[src/rtl/inv_arb_pkg.sv]
// rtl/inv_arb_pkg.sv - shared types and constants for the modular-inverter arbiter
package inv_arb_pkg;

    localparam int FE_W = 255;

    typedef logic [FE_W-1:0] fe_t;

    // Field prime 2^255 - 19
    localparam fe_t P = ~fe_t'(0) - fe_t'(18);

    typedef enum logic [1:0] {
        IDLE,
        DROP,
        RISE,
        RESP
    } state_t;

endpackage

[src/rtl/inv_arbiter_rr_arbiter.sv]
// rtl/inv_arbiter_rr_arbiter.sv - round-robin grant with pointer advance on accept
module rr_arbiter #(
    parameter int NREQ = 4,
    localparam int IDW = $clog2(NREQ)
) (
    input  logic            clk,
    input  logic            rst,
    input  logic [NREQ-1:0] req,
    input  logic            accept,
    output logic [NREQ-1:0] gnt,
    output logic [IDW-1:0]  gnt_idx,
    output logic            gnt_any
);

    logic [IDW-1:0] ptr_q, ptr_d;
    logic [IDW-1:0] cand;

    // Scan from the farthest offset down so the nearest requester at/after ptr wins.
    always_comb begin
        gnt_any = 1'b0;
        gnt_idx = '0;
        cand    = '0;
        for (int k = NREQ - 1; k >= 0; k--) begin
            cand = IDW'((int'(ptr_q) + k) % NREQ);
            if (req[cand]) begin
                gnt_any = 1'b1;
                gnt_idx = cand;
            end
        end
        gnt = '0;
        if (gnt_any) begin
            gnt[gnt_idx] = 1'b1;
        end
    end

    always_comb begin
        ptr_d = ptr_q;
        if (accept && gnt_any) begin
            ptr_d = (gnt_idx == IDW'(NREQ - 1)) ? '0 : gnt_idx + 1'b1;
        end
    end

    always_ff @(posedge clk) begin
        if (rst) begin
            ptr_q <= '0;
        end else begin
            ptr_q <= ptr_d;
        end
    end

endmodule

[src/rtl/inv_arbiter.sv]
// rtl/inv_arbiter.sv - shares one GF(2^255-19) inverter core among NREQ requesters
// Optional watchdog enabled by defining INV_ARB_WDOG_EN.
module inv_arbiter
    import inv_arb_pkg::*;
#(
    parameter int NREQ        = 4,
    parameter int FE_W        = 255,
    parameter int WDOG_CYCLES = 4096
) (
    input  logic                     clk,
    input  logic                     rst,
    input  logic [NREQ-1:0]          req_valid,
    input  logic [NREQ*FE_W-1:0]     req_a,
    output logic [NREQ-1:0]          req_ready,
    output logic                     rsp_valid,
    input  logic                     rsp_ready,
    output logic [$clog2(NREQ)-1:0]  rsp_id,
    output logic [FE_W-1:0]          rsp_inv,
    output logic                     rsp_err,
    output logic [FE_W-1:0]          inv_a,
    input  logic [FE_W-1:0]          inv_result,
    input  logic                     inv_valid,
    output logic                     inv_kick,
    output logic                     busy
);

    localparam int IDW = $clog2(NREQ);

    if (NREQ < 2 || NREQ > 8 || WDOG_CYCLES < 2) begin : g_bad_param
        $error("inv_arbiter: NREQ must be 2..8 and WDOG_CYCLES at least 2");
    end

    state_t           state_q, state_d;
    logic [FE_W-1:0]  inv_a_q, inv_a_d;
    logic [FE_W-1:0]  cache_q, cache_d;
    logic             cache_vld_q, cache_vld_d;
    logic             rsp_err_q, rsp_err_d;
    logic [IDW-1:0]   rsp_id_q, rsp_id_d;

    logic [NREQ-1:0]  gnt;
    logic [IDW-1:0]   gnt_idx;
    logic             gnt_any;
    logic             accept;
    logic [FE_W-1:0]  gnt_a;
    logic             wdog_fire;

    assign accept = (state_q == IDLE) && !rst && gnt_any;
    assign gnt_a  = req_a[int'(gnt_idx) * FE_W +: FE_W];

    rr_arbiter #(.NREQ(NREQ)) u_rr (
        .clk     (clk),
        .rst     (rst),
        .req     (req_valid),
        .accept  (accept),
        .gnt     (gnt),
        .gnt_idx (gnt_idx),
        .gnt_any (gnt_any)
    );

`ifdef INV_ARB_WDOG_EN
    localparam int WDW = $clog2(WDOG_CYCLES + 1);

    logic [WDW-1:0] wdog_q, wdog_d;
    logic           inv_kick_q;

    // Counts every cycle spent waiting on the core; idle time keeps it at zero.
    always_comb begin
        wdog_d    = '0;
        wdog_fire = 1'b0;
        if (state_q == DROP || state_q == RISE) begin
            wdog_d    = wdog_q + 1'b1;
            wdog_fire = (wdog_q == WDW'(WDOG_CYCLES - 1));
        end
    end

    always_ff @(posedge clk) begin
        if (rst) begin
            wdog_q     <= '0;
            inv_kick_q <= 1'b0;
        end else begin
            wdog_q     <= wdog_d;
            inv_kick_q <= wdog_fire;
        end
    end

    assign inv_kick = inv_kick_q;
`else
    assign wdog_fire = 1'b0;
    assign inv_kick  = 1'b0;
`endif

    always_comb begin
        state_d     = state_q;
        inv_a_d     = inv_a_q;
        cache_d     = cache_q;
        cache_vld_d = cache_vld_q;
        rsp_err_d   = rsp_err_q;
        rsp_id_d    = rsp_id_q;
        case (state_q)
            IDLE: begin
                if (accept) begin
                    rsp_id_d  = gnt_idx;
                    rsp_err_d = 1'b0;
                    if (gnt_a == '0) begin
                        rsp_err_d = 1'b1;
                        state_d   = RESP;
                    end else if (cache_vld_q && gnt_a == inv_a_q) begin
                        state_d = RESP;
                    end else begin
                        inv_a_d     = gnt_a;
                        cache_vld_d = 1'b0;
                        state_d     = DROP;
                    end
                end
            end
            DROP, RISE: begin
                if (wdog_fire) begin
                    inv_a_d     = '0;
                    cache_vld_d = 1'b0;
                    rsp_err_d   = 1'b1;
                    state_d     = RESP;
                end else if (state_q == DROP && !inv_valid) begin
                    state_d = RISE;
                end else if (state_q == RISE && inv_valid) begin
                    cache_d     = inv_result;
                    cache_vld_d = 1'b1;
                    state_d     = RESP;
                end
            end
            RESP: begin
                if (rsp_ready) begin
                    state_d = IDLE;
                end
            end
            default: state_d = IDLE;
        endcase
    end

    always_ff @(posedge clk) begin
        if (rst) begin
            state_q     <= IDLE;
            inv_a_q     <= '0;
            cache_q     <= '0;
            cache_vld_q <= 1'b0;
            rsp_err_q   <= 1'b0;
            rsp_id_q    <= '0;
        end else begin
            state_q     <= state_d;
            inv_a_q     <= inv_a_d;
            cache_q     <= cache_d;
            cache_vld_q <= cache_vld_d;
            rsp_err_q   <= rsp_err_d;
            rsp_id_q    <= rsp_id_d;
        end
    end

    assign req_ready = accept ? gnt : '0;
    assign rsp_valid = (state_q == RESP);
    assign rsp_id    = rsp_id_q;
    assign rsp_err   = rsp_valid && rsp_err_q;
    assign rsp_inv   = (rsp_valid && !rsp_err_q) ? cache_q : '0;
    assign inv_a     = inv_a_q;
    assign busy      = (state_q != IDLE);

endmodule

[config.mk]
export PLATFORM = asap7
export DESIGN_NAME = inv_arbiter
export DESIGN_NICKNAME = d
export VERILOG_FILES = /design/src/rtl/inv_arb_pkg.sv /design/src/rtl/inv_arbiter_rr_arbiter.sv /design/src/rtl/inv_arbiter.sv
export SDC_FILE = /design/constraint.sdc
export NUM_CORES = 2
export LEC_CHECK = 0
export BUFFER_PORTS_ARGS = -buffer_cell BUFx2_ASAP7_75t_R
export CAP_MARGIN = 20
export CORE_AREA = 1.5 1.5 60.8 61
export CORNER = BC
export DETAILED_ROUTE_END_ITERATION = 10
export DIE_AREA = 0 0 62.3 62.5
export HOLD_SLACK_MARGIN = 6.0
export MAX_ROUTING_LAYER = M5
export PLACE_DENSITY = 0.48
export SLEW_MARGIN = 15
export SYNTH_ARGS = -nofsm -noshare
export SYNTH_HDL_FRONTEND = slang
export SYNTH_SLANG_ARGS = --single-unit
[constraint.sdc]
# times in ps, capacitances in fF
create_clock -name clk -period 1170 [get_ports clk]
set_clock_uncertainty 5 [all_clocks]
set_input_delay 234 -clock clk [delete_from_list [all_inputs] [get_ports clk]]
set_output_delay 234 -clock clk [all_outputs]
set_load 3 [all_outputs]
# After elaboration in Yosys (flattened, before gate mapping)
# Cells that the tools add are included.
# op_classes
reduce_logical	22
order_cmp	6
eq_ne	12
shift	1
bitwise_logic	3
mux	36
multipliers	1
addsub	4
# ops
cell	n
$shiftx A1020 B11 Y255	1
$eq A255 B255 Y1	1
$logic_not A255 Y1	1
$mux W255	1
$mux W2	11
$lt A2 B3 Y1 const B	5
$mux W1	15
$mul A2 B8 Y10 const B	1
$ne A2 B2 Y1 const B	5
$logic_and A1 B1 Y1	9
$bmux W1 S2	4
$mux W4	2
$eq A2 B2 Y1 const B	3
$pmux W2 S3	1
$reduce_and A3 Y1	2
$reduce_and A6 Y1	1
$add A2 B1 Y2 const B	2
$add A2 B2 Y2 const B	2
$reduce_and A4 Y1	1
$reduce_bool A2 Y1	2
$logic_not A1 Y1	3
$ne A3 B3 Y1 const B	1
$not A1 Y1	3
$demux W1 S2	1
7 further kinds	7
# word_totals
input_bits	1283
reg_bits	518
output_inout_bits	520

# Depth between registers and ports, before layout
# depth
depth_word	15
mapped_depth	19
depth_no_buf	12

# Hierarchy
# A second synthesis with hierarchy kept.
# unflattened
hier_cells	5175
area_unflattened_um2	616.603
# modules_own_cells
module	cells_per_inst	area_per_inst_um2	n_inst	seq_area_each_um2
inv_arbiter	5145	613.308	1	150.466
rr_arbiter	30	3.295	1	0.583

# Worst setup path after synthesis
# OpenSTA, ideal clock, no wires.
# synth_path
kind	input-to-output
start	input port req_valid[2]
end	output port req_ready[1]
path_slack_ps	541.0
n_path_buf	3
arrival_ps	390.0
required_ps	931.0
path_stages	7
cell_sequence	BUFx3 NAND2x1 OAI21x1 OAI21x1 BUFx2 BUFx2 AND3x1
# synth_via
elab_chain_cells	12
elab_cells_between_ends	24
classes_between	2 x order compare; 20 x mux; 2 x reduce/logical
# synth_lines
item	line_no	text
from (decl)	inv_arbiter.sv:12	input logic [NREQ-1:0] req_valid,
$bmux W1 S2	inv_arbiter_rr_arbiter.sv:25	if (req[cand]) begin
$mux W1 (not written as such)	inv_arbiter_rr_arbiter.sv:25	
$mux W2 (4 in a row)	inv_arbiter_rr_arbiter.sv:25	
$lt A2 B3 Y1 (not written as such) / $ge A2 B1 Y1 (equally long branches)	inv_arbiter_rr_arbiter.sv:32	gnt[gnt_idx] = 1'b1;
$logic_and A1 B1 Y1 (not written as such)	inv_arbiter_rr_arbiter.sv:32	
$mux W1 (not written as such)	inv_arbiter_rr_arbiter.sv:32	
$demux W1 S2	inv_arbiter_rr_arbiter.sv:32	
$mux W4	inv_arbiter_rr_arbiter.sv:31	if (gnt_any) begin
$mux W4 (*)	inv_arbiter.sv:157	assign req_ready = accept ? gnt : '0;
to (decl)	inv_arbiter.sv:14	output logic [NREQ-1:0] req_ready,
# Every way passes the cells marked *; elsewhere a longest branch is shown, timed or not. The select of a mux whose other input is x is not followed.

# Worst setup path in the final report
# layout_path
start	input port req_valid[3]
end	register inv_a_q[95], in the netlist inv_a[95]
# layout_via
elab_chain_cells	12
elab_cells_between_ends	25
classes_between	1 x mul; 1 x eq/ne; 1 x shift; 16 x mux; 2 x bitwise; 4 x reduce/logical
# layout_lines
item	line_no	text
$bmux W1 S2	inv_arbiter_rr_arbiter.sv:25	
$mux W1 (not written as such)	inv_arbiter_rr_arbiter.sv:25	
$mux W2 (4 in a row)	inv_arbiter_rr_arbiter.sv:25	
$mul A2 B8 Y10	inv_arbiter.sv:48	assign gnt_a = req_a[int'(gnt_idx) * FE_W +: FE_W];
$shiftx A1020 B11 Y255	inv_arbiter.sv:48	
$eq A255 B255 Y1	inv_arbiter.sv:107	end else if (cache_vld_q && gnt_a == inv_a_q) begin
$logic_and A1 B1 Y1	inv_arbiter.sv:107	
$not A1 Y1 (no source line)	n/a	
$reduce_and A4 Y1 (no source line)	n/a	
to (signal assigned)	inv_arbiter.sv:149	inv_a_q <= inv_a_d;
to (decl)	inv_arbiter.sv:34	logic [FE_W-1:0] inv_a_q, inv_a_d;
# Several ways; a longest one is shown, not always the timed one. The select of a mux whose other input is x is not followed.
# A chain may end at the register's enable or synchronous reset.

==> metrics.md <==
| Metric | Value |
|---|---|
| Fin crit share | 83.71% |
| DR DRC count | 0 |
| CP endpoint kind | flip-flop |
| Worst vdd ir | 0.002655 V |
| TritonCTS Buffers | 36 |
| Core ar. | 0.003503 mm2 |
| Post-cts repair resize count | 0 |
| Clk slew on worst S/H paths | 15 ps |
| Least-Margin Pin Slew | 291.0 ps |
| Most common flop cell mapped by yosys | DFFHQNx1 |
| Worst-path maximum fanout | 126 |
| Pleak | 440.9 nW |
| Pwr Total | 5.193 mW |
| Rel. slew slack | 9.070% |
| Drt first pass iters | 6 |
| HP Class | reg2reg |
| Final #Nets | 7562 |
| Die height | 62.50 um |
| DRT iter0 DRCs | 1593 |
| Critical path required time | 1236 ps |
| Worst hold endpoint | rsp_id[0] |
| PD cells | 6786 mW/mm2 |
| Hold-fix buffers, CTS | 0 |
| Setup bufs post-CTS | 0 |
| Net Count, Synth | 6082 |
| Sequential element share of the synthesized area | 24.54% |
| Crit Path Class | in2reg |
| Status | finished, final reports clean |
| Via/cell ratio | 8.979 |
| Post-DP HPWL | 41.85 mm |
| Rows | 219 |
| Largest net degree at the start of global routing | 167 |
| Routed WL | 48.15 mm |
| Final setup TNS | 0 ps |
| Ports | 1803 |
| Ranking of synthesized cells by area | DFFHQNx1, AO211x2, OA211x2, NOR2x1, NAND2x1 |
| Vias in the first global route | 51600 |
| Cell area after synthesis | 615.4 um2 |
| WL/cell | 6.912 um |
| CTS tree | done |
| Syn. warnings | 1 |
| Die Wd | 62.30 um |
| Gr busiest metal | M3 |
| Area of the multi-input gates | 416.1 um2 |
| Hold slack final | 30.76 ps |
| Startpoint types | primary input |
| RSZ-0062 raised after global routing | false |
| GR Overflow Total | 0 |
| Synth unique cells | 38 |
| Cells on worst reg2reg path | 15 |
| Sink Count | 518 |
| R2r setup slk | 296 ps |
| M4 usage in global routing | 8.172% |
| Full die area | 0.003894 mm2 |
| M2 Usage GRT | 25.29% |
| RR Endpoint | inv_a[95] |
| Antenna Cells | 0 |
| H-tree depth | 2 |
| Fill cells | 15280 |
| Share of the synthesized area in the top cell type | 24.54% |
| Worst R2R Start | u_rr.ptr_q[1] |
| Synth Register Bits | 518 |
| Layout Cells excl Fill | 6966 |
| Placed Instances | 6895 |
| Via count | 62550 |
| Final Hold Vio Count | 0 |
| Port Buf Inserts | 1801 |
| Clk buf depth | 3 |
| Avg Inst Size Synth | 0.1282 um2 |
| Largest area contributor in the netlist | DFFHQNx1 |
| Syn Inst Count | 4799 |
| Slew Limit Fails | 0 |
| Share of layout cells above drive strength 1 | 56.21% |
| GR Util M3 | 27.54% |
| WP data arrival | 1046 ps |
| Area grow syn2layout | 24.35% |
| Total GRT Usage | 18.18% |
| Hold_sp | rsp_id[0] |
| Final Util | 21.85% |
| Post-route ant nets | 0 |
| Worst hold stages | 1 |
| Clock Latency Late Sink | 80 ps |
| Max-capacitance violation count | 0 |
| Root buffer cell | BUFx16f |
| GP Congestion | 0.7428 |
| # setup viols final | 0 |
| Async set-reset flop share out of synthesis | 0% |
| Max Clock Freq | 1021 MHz |
| Register area | 151.0 um2 |
| Final min period | 979.4 ps |
| Starting Density | 17.57% |
| First-pass GRT wire length | 57.75 mm |
## cells in the final DEF (no fill, tap or decap), drive strengths merged, types with 14 or more instances in the layout
master  Yosys  routed
BUF       474    1965
OA211     688     688
DFFHQN    518     518
NOR2      501     501
NAND2     479     479
AO211     378     378
AND3      323     323
INV       273     286
OR2       267     267
AO21      169     169
AND2       93      93
AOI22      88      88
XNOR2      70      70
AOI21      69      69
AND4       66      66
NAND3      61      61
AND5       59      59
AOI211     52      52
OAI22      42      42
OA22       24      24
AO32       20      20
OA21       16      16
OR3        16      16
OAI21      14      14
NOR3       14      14
## synthesized netlist by cell type, types with 16 or more instances
cell type,count
AND2x2,93
AND3x1,323
AND4x1,66
AND5x1,59
AO211x2,378
AO21x1,169
AO32x1,20
AOI211x1,52
AOI21x1,69
AOI22x1,88
BUFx2,407
BUFx3,43
BUFx4f,18
DFFHQNx1,518
INVx1,272
NAND2x1,478
NAND3x1,61
NOR2x1,501
OA211x2,688
OA21x2,16
OA22x2,24
OAI22x1,42
OR2x2,267
OR3x1,16
XNOR2x2,70
## per-stage QoR
stage / area, um2 / worst slack [ps]
final: 765.2 / 190.6
after global routing: 765.2 / 197.9
after CTS: 763.6 / 314.6
after detailed placement: 742.6 / 219.8
after global placement: 741.9 / 190.0
after floorplan: 615.4 / 541.0
## worst max-delay path, cell delays in order
cell and delay, ps:
BUFx2 19, OAI21x1 8, AO221x2 48, BUFx6f 29, BUFx6f 51, OA211x2 84, AO211x2 22, NAND2x1 27
OA222x2 34, AND5x1 27, AND5x1 30, AND5x1 31, AO21x2 67, BUFx6f 42, NOR3x1 28, OR2x2 21
## power by group
group	total, mW	internal (mW)	switching, mW
clock	0.801	0.477	0.325
sequential	1.05	0.937	0.115
combinational	3.34	1.32	2.02
total	5.19	2.73	2.46
## worst max path at each step
stage	depth (start not counted)	start	endpoint	slack [ps]
3_5_place_dp	17	req_valid[3]	inv_a[238]	220
2_1_floorplan	7	req_valid[2]	req_ready[1]	541
4_1_cts	17	req_valid[3]	inv_a[242]	315
5_1_grt	16	req_valid[3]	inv_a[228]	198
3_3_place_gp	16	req_valid[3]	inv_a[126]	190
6_report	16	req_valid[3]	inv_a[95]	191
## metal layers
metal,vias to the layer above,wire [um]
M7,-,0
M6,0,0
M2,35290,15340
M5,0,4786
M3,5515,21880
M4,1426,6137
M1,20320,-
## registers in the layout, indices dropped and copies added (netlist names)
signal       cells
rsp_id           2
cache_q        255
inv_a          255
state_q          2
rsp_err_q        1
cache_vld_q      1
u_rr.ptr_q       2
## cell type report
class	instances	area share, %
Clock buffer	49	2.349
Tie cell	1	0.005716
Tap cell	659	2.511
Clock inverter	17	0.4058
Timing Repair Buffer	1916	19.04
Inverter	273	1.568
Multi-Input combinational cell	3533	54.38
Sequential cell	518	19.74
## logic make-up after synthesis
group | after synthesis | share of synthesized area, %
xor+xnor | 70 | 1.824
other cells | 1 | 0.007107
simple gates | 1879 | 28.04
buf+inv | 747 | 7.861
flops | 518 | 24.54
compound gates | 1584 | 37.72
No activity file was read; power rests on OpenSTA's default activity.
